`src/rtl/collision_scanner.sv`:
```
// Collision scanner: walks bullet slots 0..7 on start, pulses isCollide per overlapping live bullet, tracks saturating HP.
// Latency: 1 cycle per slot without a hit, 2 with a hit; done arrives 9..17 cycles after start.
// Backpressure: none; start while busy is ignored. Define COLLIDE_HEAL_EN to make green bullets heal.
module collision_scanner #(
    parameter int HP_MAX     = 100,
    parameter int DMG_WHITE  = 5,
    parameter int DMG_BLUE   = 10,
    parameter int HEAL_GREEN = 3
) (
    input  logic        clk,
    input  logic        rst_n,
    input  logic        start,
    input  logic [15:0] player_pos,
    input  logic [15:0] player_size,
    output logic [2:0]  index2,
    input  logic [15:0] position2,
    input  logic [15:0] size2,
    input  logic [1:0]  color2,
    input  logic        isRender2,
    output logic        isCollide,
    output logic [7:0]  hp,
    output logic        dead,
    output logic        busy,
    output logic        done
);

    typedef enum logic [1:0] {ST_IDLE, ST_SCAN, ST_HIT, ST_DONE} state_t;

    localparam logic [8:0] HP_MAX9 = 9'(HP_MAX);
    localparam logic [8:0] DMG_W9  = 9'(DMG_WHITE);
    localparam logic [8:0] DMG_B9  = 9'(DMG_BLUE);
    localparam logic [8:0] HEAL9   = 9'(HEAL_GREEN);

    state_t      state_q;
    logic [2:0]  idx_q;
    logic [1:0]  col_q;
    logic        coll_q;
    logic [7:0]  hp_q;
    logic [7:0]  hp_d;
    logic        dead_q;
    logic        busy_q;
    logic        done_q;

    logic [8:0]  px, py, pw, ph, bx, by, bw, bh;
    logic        hit_c;
    logic        is_heal;
    logic [8:0]  cur_hp, dmg, heal_sum;

    assign px = {1'b0, player_pos[15:8]};
    assign py = {1'b0, player_pos[7:0]};
    assign pw = {1'b0, player_size[15:8]};
    assign ph = {1'b0, player_size[7:0]};
    assign bx = {1'b0, position2[15:8]};
    assign by = {1'b0, position2[7:0]};
    assign bw = {1'b0, size2[15:8]};
    assign bh = {1'b0, size2[7:0]};

    // Strict inequalities on 9-bit sums: touching edges do not collide, no wrap at 255.
    assign hit_c = isRender2 && (color2 != 2'd3)
                && (pw != 9'd0) && (ph != 9'd0) && (bw != 9'd0) && (bh != 9'd0)
                && (px < bx + bw) && (bx < px + pw)
                && (py < by + bh) && (by < py + ph);

`ifdef COLLIDE_HEAL_EN
    assign is_heal = (col_q == 2'd1);
`else
    assign is_heal = 1'b0;
`endif

    assign cur_hp   = {1'b0, hp_q};
    assign dmg      = (col_q == 2'd2) ? DMG_B9 : DMG_W9;
    assign heal_sum = cur_hp + HEAL9;

    always_comb begin
        hp_d = hp_q;
        if (!dead_q) begin
            if (is_heal) begin
                hp_d = (heal_sum > HP_MAX9) ? HP_MAX9[7:0] : heal_sum[7:0];
            end else begin
                hp_d = (cur_hp <= dmg) ? 8'd0 : 8'(cur_hp - dmg);
            end
        end
    end

    always_ff @(posedge clk or negedge rst_n) begin
        if (!rst_n) begin
            state_q <= ST_IDLE;
            idx_q   <= 3'd0;
            col_q   <= 2'd0;
            coll_q  <= 1'b0;
            hp_q    <= HP_MAX9[7:0];
            dead_q  <= 1'b0;
            busy_q  <= 1'b0;
            done_q  <= 1'b0;
        end else begin
            done_q <= 1'b0;
            case (state_q)
                ST_IDLE: begin
                    if (start) begin
                        state_q <= ST_SCAN;
                        idx_q   <= 3'd0;
                        busy_q  <= 1'b1;
                    end
                end
                ST_SCAN: begin
                    if (hit_c) begin
                        state_q <= ST_HIT;
                        coll_q  <= 1'b1;
                        col_q   <= color2;
                    end else if (idx_q == 3'd7) begin
                        state_q <= ST_DONE;
                        done_q  <= 1'b1;
                    end else begin
                        idx_q <= idx_q + 3'd1;
                    end
                end
                ST_HIT: begin
                    coll_q <= 1'b0;
                    hp_q   <= hp_d;
                    dead_q <= (hp_d == 8'd0);
                    if (idx_q == 3'd7) begin
                        state_q <= ST_DONE;
                        done_q  <= 1'b1;
                    end else begin
                        state_q <= ST_SCAN;
                        idx_q   <= idx_q + 3'd1;
                    end
                end
                default: begin
                    state_q <= ST_IDLE;
                    idx_q   <= 3'd0;
                    busy_q  <= 1'b0;
                end
            endcase
        end
    end

    assign index2    = idx_q;
    assign isCollide = coll_q;
    assign hp        = hp_q;
    assign dead      = dead_q;
    assign busy      = busy_q;
    assign done      = done_q;

endmodule

```
`config.mk`:
```
export PLATFORM = ihp-sg13g2
export DESIGN_NAME = collision_scanner
export DESIGN_NICKNAME = d
export VERILOG_FILES = /design/src/rtl/collision_scanner.sv
export SDC_FILE = /design/constraint.sdc
export NUM_CORES = 1
export LEC_CHECK = 0
export BUFFER_PORTS_ARGS = -buffer_cell sg13g2_buf_2
export CAP_MARGIN = 40
export CORE_MARGIN = 18
export CORE_UTILIZATION = 55
export DETAILED_ROUTE_END_ITERATION = 8
export PLACE_DENSITY = 0.81
export SLEW_MARGIN = 0
export SYNTH_ARGS = -nofsm -noshare
export SYNTH_HDL_FRONTEND = slang
export SYNTH_SLANG_ARGS = --single-unit
```
`constraint.sdc`:
```
create_clock -name clk -period 2.6 [get_ports clk]
set_input_delay 0.39 -clock clk [delete_from_list [all_inputs] [get_ports clk]]
set_output_delay 0.39 -clock clk [all_outputs]
set_load 0.03 [all_outputs]
```
==> reports/qor.csv, run 1 <==
metric,value,unit
vias_per_cell,6.11,
clkLatencyLatePin,0.19,ns
power_leakage,222,nW
yosysMostFrequentCell,o21ai_1,
worstSetupStartpointType,input pin,
cp-end-kind,flip-flop,
syn2layout_area_growth,14.3,%
synth_area_leaders,"dfrbpq_1 (18%), o21ai_1 (8.4%), xnor2_1 (7.9%)",
start_util,0.573,
grt_overflow,0,
htree_levels,2,
finalCritPeriodShare,0.925,
first_pass_iters,4,
wl_per_cell,21.7,um
io_pins,85,
rows,25,
critical-path-slowest-cell,a221oi_1,
seq_power_share,0.396,
antenna_cells,0,
whs_path_depth,2,
cts_buffers,5,
clockBufferDepth,2,
rsz0062_at_grt,false,
drv_cap,0,
root_buffer,buf_4,
status,completed,
yosysUniqueCellTypes,35,
switching_share,0.401,
internal_power,0.950,mW
post-place-cells,543,
drive_gt1_frac,0.187,
remaining_drc_errors,0,
syn_area,5300,um2
fillCellCount,540,
p_per_area,261,nW/um2
worstMarginPinSlew,0.421,ns
finalSetupViolCount,0,
critPathKind,in -> reg,
antenna_found_initial,0,
synthFlopType,dfrbpq_1,
synth_commonest_cells,"o21ai_1 (49), nor2_1 (48), nand2_1 (43)",
globalplace.congestion,0.525,
combPwrFrac,0.515,
maxSlewViolCount,0,
core_area,9250,um2
min_path_type,reg -> reg,
die-area,18000,um2
wl,12000,um
cp.arrival,2.44,ns
use_metal3,0.124,
clk_pin_slew,0.04,ns
numPortBuffers,84,
cp.required,2.64,ns
yosysSeqAreaShare,0.176,
fmax,416,MHz
synth_nets,540,
skew,0.00195,ns
layout.nets,623,
cts_sinks,19,
tns,0,ns
syn_avg_cell_area,11.3,um2
antenna_left,0,
top_usage_layer,Metal2,
use_metal2,0.249,
r2r_cells,9,
vias,3372,
drtIter0Drc,242,
synth_top_area_cell,dfrbpq_1,
slew_headroom,0.832,
worstPathCellList,buf_2 -> a22oi_1 -> or3_1 -> and2_1 -> xnor2_1 -> a221oi_1 -> o21ai_1 -> buf_2 -> nor4_1 -> nor4_2 -> a21o_1 -> nor4_1 -> or4_2 -> o21ai_1 -> a221oi_1,
dp_hpwl,10100,um
ir_drop,0.00250,V
clkPwrFrac,0.089,
grt_pass1_wl,19100,um
drv_fanout,0,
postPlaceCellArea,5950,um2
die_w,134,um
r2r_slack,1.04,ns
p_sw,0.635,mW
synth_top_cell_area_share,0.176,
crit_path_max_fanout,5,
tap_cells,0,
hold_buffers,0,
final_area,6060,um2
grt_util_all_layers,0.0895,
cp_num_buf_inv,2,
worstHoldStart,isCollide,
syn_inst,470,
r2r-end,dead,
ys_ff_latch,19,
fin_crit,2.40,ns
use_metal4,0.000263,
yosys_warnings,1,
hold_violations,0,
holdPathEnd,isCollide,
grt_pass1_vias,3259,
grt_max_degree,9,
critPathMaxStageDelay,0.24,ns
finalNonFillerCells,552,
cts_tree,built,
postLayoutCoreUtil,0.655,
die_h,134,um
r2r-start,col_q[0],
worst_path_dominant_cell_family,simple AND/OR/NAND/NOR gates,
==> metal layers <==
metal | wire length [um] | vias up | share of wire
Metal1 | - | 1810 | -
Metal2 | 6810 | 1450 | 0.57
Metal3 | 4680 | 112 | 0.39
Metal4 | 482 | 0 | 0.040
Metal5 | 0 | - | 0
==> timing repair <==
item | CTS | global route
endpoints found under the setup margin | 0 | 6
setup buffers | 0 | 3
resized for setup | 0 | 2
==> through the flow <==
| stage | hold slack [ns] | total power, mW | setup slack, ns |
|---|---|---|---|
| floorplan | 0.297 | 1.21 | 0.296 |
| global placement | 0.286 | 1.40 | 0.102 |
| detailed placement | 0.283 | 1.43 | -0.00623 |
| CTS | 0.300 | 1.58 | 0.189 |
| global route | 0.309 | 1.70 | 0.0256 |
| finish | 0.298 | 1.58 | 0.196 |
==> state kept, by name, summed over array words and instances, names as in the netlist <==
register and count:
done 1, state_q 2, col_q 2, isCollide 1, index2 3, dead 1
busy 1, hp 8
==> placed cells by master (no fill, tap or decap), drive strengths merged, types with 17 or more instances in the layout <==
master	instances
dfrbpq	19
and2	21
xnor2	29
nand2b	18
inv	35
nand2	43
o21ai	49
a21oi	44
nor4	17
nor2	50
buf	102
==> how the worst max path moves through the flow <==
stage                    from   endpoint  slack, ns  depth (start not counted)
6_report        player_pos[1]  index2[2]       0.20                         15
5_1_grt         player_pos[1]  index2[2]       0.03                         15
4_1_cts         player_pos[1]  index2[2]       0.19                         15
3_5_place_dp   player_size[8]  index2[2]     -0.006                         14
3_3_place_gp   player_size[8]  index2[2]       0.10                         14
2_1_floorplan  player_size[8]  index2[2]       0.30                         13
==> cell type report <==
| class | instances | area [um2] | area share |
|---|---|---|---|
| Sequential cell | 19 | 931 | 0.154 |
| Timing Repair Buffer | 97 | 858 | 0.142 |
| Multi-Input combinational cell | 396 | 4010 | 0.661 |
| Clock inverter | 1 | 5.44 | 0.000898 |
| Clock buffer | 5 | 72.6 | 0.0120 |
| Inverter | 34 | 187 | 0.0308 |
==> cells by family (layout without fill, tap and decap cells) <==
group | Yosys count | in the layout | share of synthesized area
buffers and inverters | 55 | 137 | 0.0715
DFF | 19 | 19 | 0.176
muxes | 7 | 7 | 0.0243
xor gates and xnor gates | 42 | 42 | 0.115
AOI/OAI and AO/OA | 135 | 135 | 0.262
and+or+nand+nor | 212 | 212 | 0.352
==> power by group through the flow <==
stage | Clock [mW] | Sequential (mW) | Combinational, mW
after global routing | 0.155 | 0.642 | 0.904
final | 0.141 | 0.628 | 0.815
after floorplan | 0 | 0.660 | 0.548
after CTS | 0.142 | 0.629 | 0.807
after global placement | 0 | 0.627 | 0.772
after detailed placement | 0 | 0.632 | 0.801
==> worst min-delay path: stages, from the launching register on <==
cell      delay [ns]
dfrbpq_1        0.18
o21ai_1         0.04
nand2_1         0.04
Note: power is estimated with default switching activity, not from simulation.
==> run 2, diff against run 1 <==
--- a/config.mk
+++ b/config.mk
@@ -8,9 +8,9 @@
 export BUFFER_PORTS_ARGS = -buffer_cell sg13g2_buf_2
 export CAP_MARGIN = 40
 export CORE_MARGIN = 18
-export CORE_UTILIZATION = 55
+export CORE_UTILIZATION = 57
 export DETAILED_ROUTE_END_ITERATION = 8
-export PLACE_DENSITY = 0.81
+export PLACE_DENSITY = 0.83
 export SLEW_MARGIN = 0
 export SYNTH_ARGS = -nofsm -noshare
 export SYNTH_HDL_FRONTEND = slang
==> run 2 against run 1 <==
Critical path depth is the same. Clock power shrank 3%. Die area shrank 2.6%.
==> reports/qor.csv, run 2 (same netlist as run 1, synthesis figures left out) <==
metric,value,unit
status,completed,
postLayoutCoreUtil,0.665,
grt_pass1_wl,18700,um
cts_sinks,19,
post-place-cells,544,
htree_levels,2,
layout.nets,621,
fmax,415,MHz
finalCritPeriodShare,0.927,
min_path_type,reg -> reg,
dp_hpwl,9930,um
grt_util_all_layers,0.0899,
globalplace.congestion,0.538,
clockBufferDepth,2,
core_area,9070,um2
grt_overflow,0,
crit_path_max_fanout,5,
maxSlewViolCount,0,
postPlaceCellArea,5950,um2
clkLatencyLatePin,0.19,ns
vias,3388,
power_leakage,223,nW
worstMarginPinSlew,0.410,ns
first_pass_iters,4,
tns,0,ns
finalSetupViolCount,0,
rsz0062_at_grt,false,
antenna_cells,0,
tap_cells,0,
hold_buffers,0,
fillCellCount,476,
rows,25,
clk_pin_slew,0.04,ns
post-cts-setup-buffers,0,
die_w,132,um
metal4WireLength,366,um
final_common_cell,buf_2,
pre_cts_slack,0.0261,ns
worst_path_dominant_cell_family,simple AND/OR/NAND/NOR gates,
cp-end-kind,flip-flop,
worstPathCellList,buf_2 -> a22oi_1 -> or3_1 -> buf_1 -> a21oi_1 -> mux2_1 -> a22oi_1 -> nand2b_1 -> nor4_1 -> nor4_2 -> a21o_1 -> nor4_1 -> or4_2 -> o21ai_1 -> a221oi_1,
layout_common_cells,"buf_2 (84), o21ai_1 (49), nor2_1 (48)",
critPathMaxStageDelay,0.21,ns
syn2layout_area_growth,13.7,%
cts_buffers,5,
drv_fanout,0,
wl,11700,um
p_per_area,261,nW/um2
hold_violations,0,
largest_reg_flops,8,
remaining_drc_errors,0,
cp_num_buf_inv,2,
skew,0.00458,ns
grt_max_degree,9,
numPortBuffers,84,
worstSetupStartpointType,input pin,
drtIter0Drc,268,
start_util,0.585,
critical-path-slowest-cell,nor4_1,
cp.required,2.64,ns
antenna_found_initial,0,
die-area,17500,um2
root_buffer,buf_4,
die_h,132,um
drv_cap,0,
grt_pass1_vias,3273,
cts_resized,0,
holdWs,0.315,ns
antenna_left,0,
wirelength_metal2,6690,um
cp.arrival,2.45,ns
critPathKind,in -> reg,
final_area,6030,um2
finalNonFillerCells,550,
cts_tree,built,
fin_crit,2.41,ns
slew_headroom,0.836,
ir_drop,0.00931,V
wl_per_cell,21.2,um
worst_slack,0.189,ns
route.metal3.wl,4600,um
io_pins,85,
vias_per_cell,6.16,
drive_gt1_frac,0.182,
total_power,1.57,mW
## run 2: power by group
group,switching [mW],internal [mW]
clock,0.0654,0.0718
sequential,0.0792,0.550
combinational,0.482,0.326
## run 2: final timing paths
kind	from	end	slack [ns]	depth (start not counted)
setup / recovery	player_pos[1]	index2[2]	0.19	15
min in group asynchronous	rst_n	hp[3]	0.43	1
max in group asynchronous	rst_n	done	1.67	3
setup reg to reg	col_q[0]	dead	1.05	8
hold reg to reg	busy	busy	0.31	2
hold / removal	busy	busy	0.31	2
## run 2: final cells by class
class                           count  area [um2]  share of cell area
Multi-Input combinational cell    396        3990               0.662
Sequential cell                    19         931               0.154
Timing Repair Buffer               95         842               0.140
Inverter                           34         187              0.0310
Clock buffer                        5        72.6              0.0120
Clock inverter                      1        5.44            0.000903
## run 2: worst register-to-register path: stages (launching register included)
cell and delay [ns]:
dfrbpq_1 0.18, nand2b_1 0.18, nand2_1 0.10, a21oi_1 0.08, nor3_1 0.36, and2_1 0.24, nand2b_1 0.11, nand4_1 0.12
o21ai_1 0.06
## run 2: routing by layer
layer,global-route usage,share of wire
Metal4,0.00217,0.031
Metal5,0,0
Metal3,0.123,0.39
Metal2,0.252,0.57
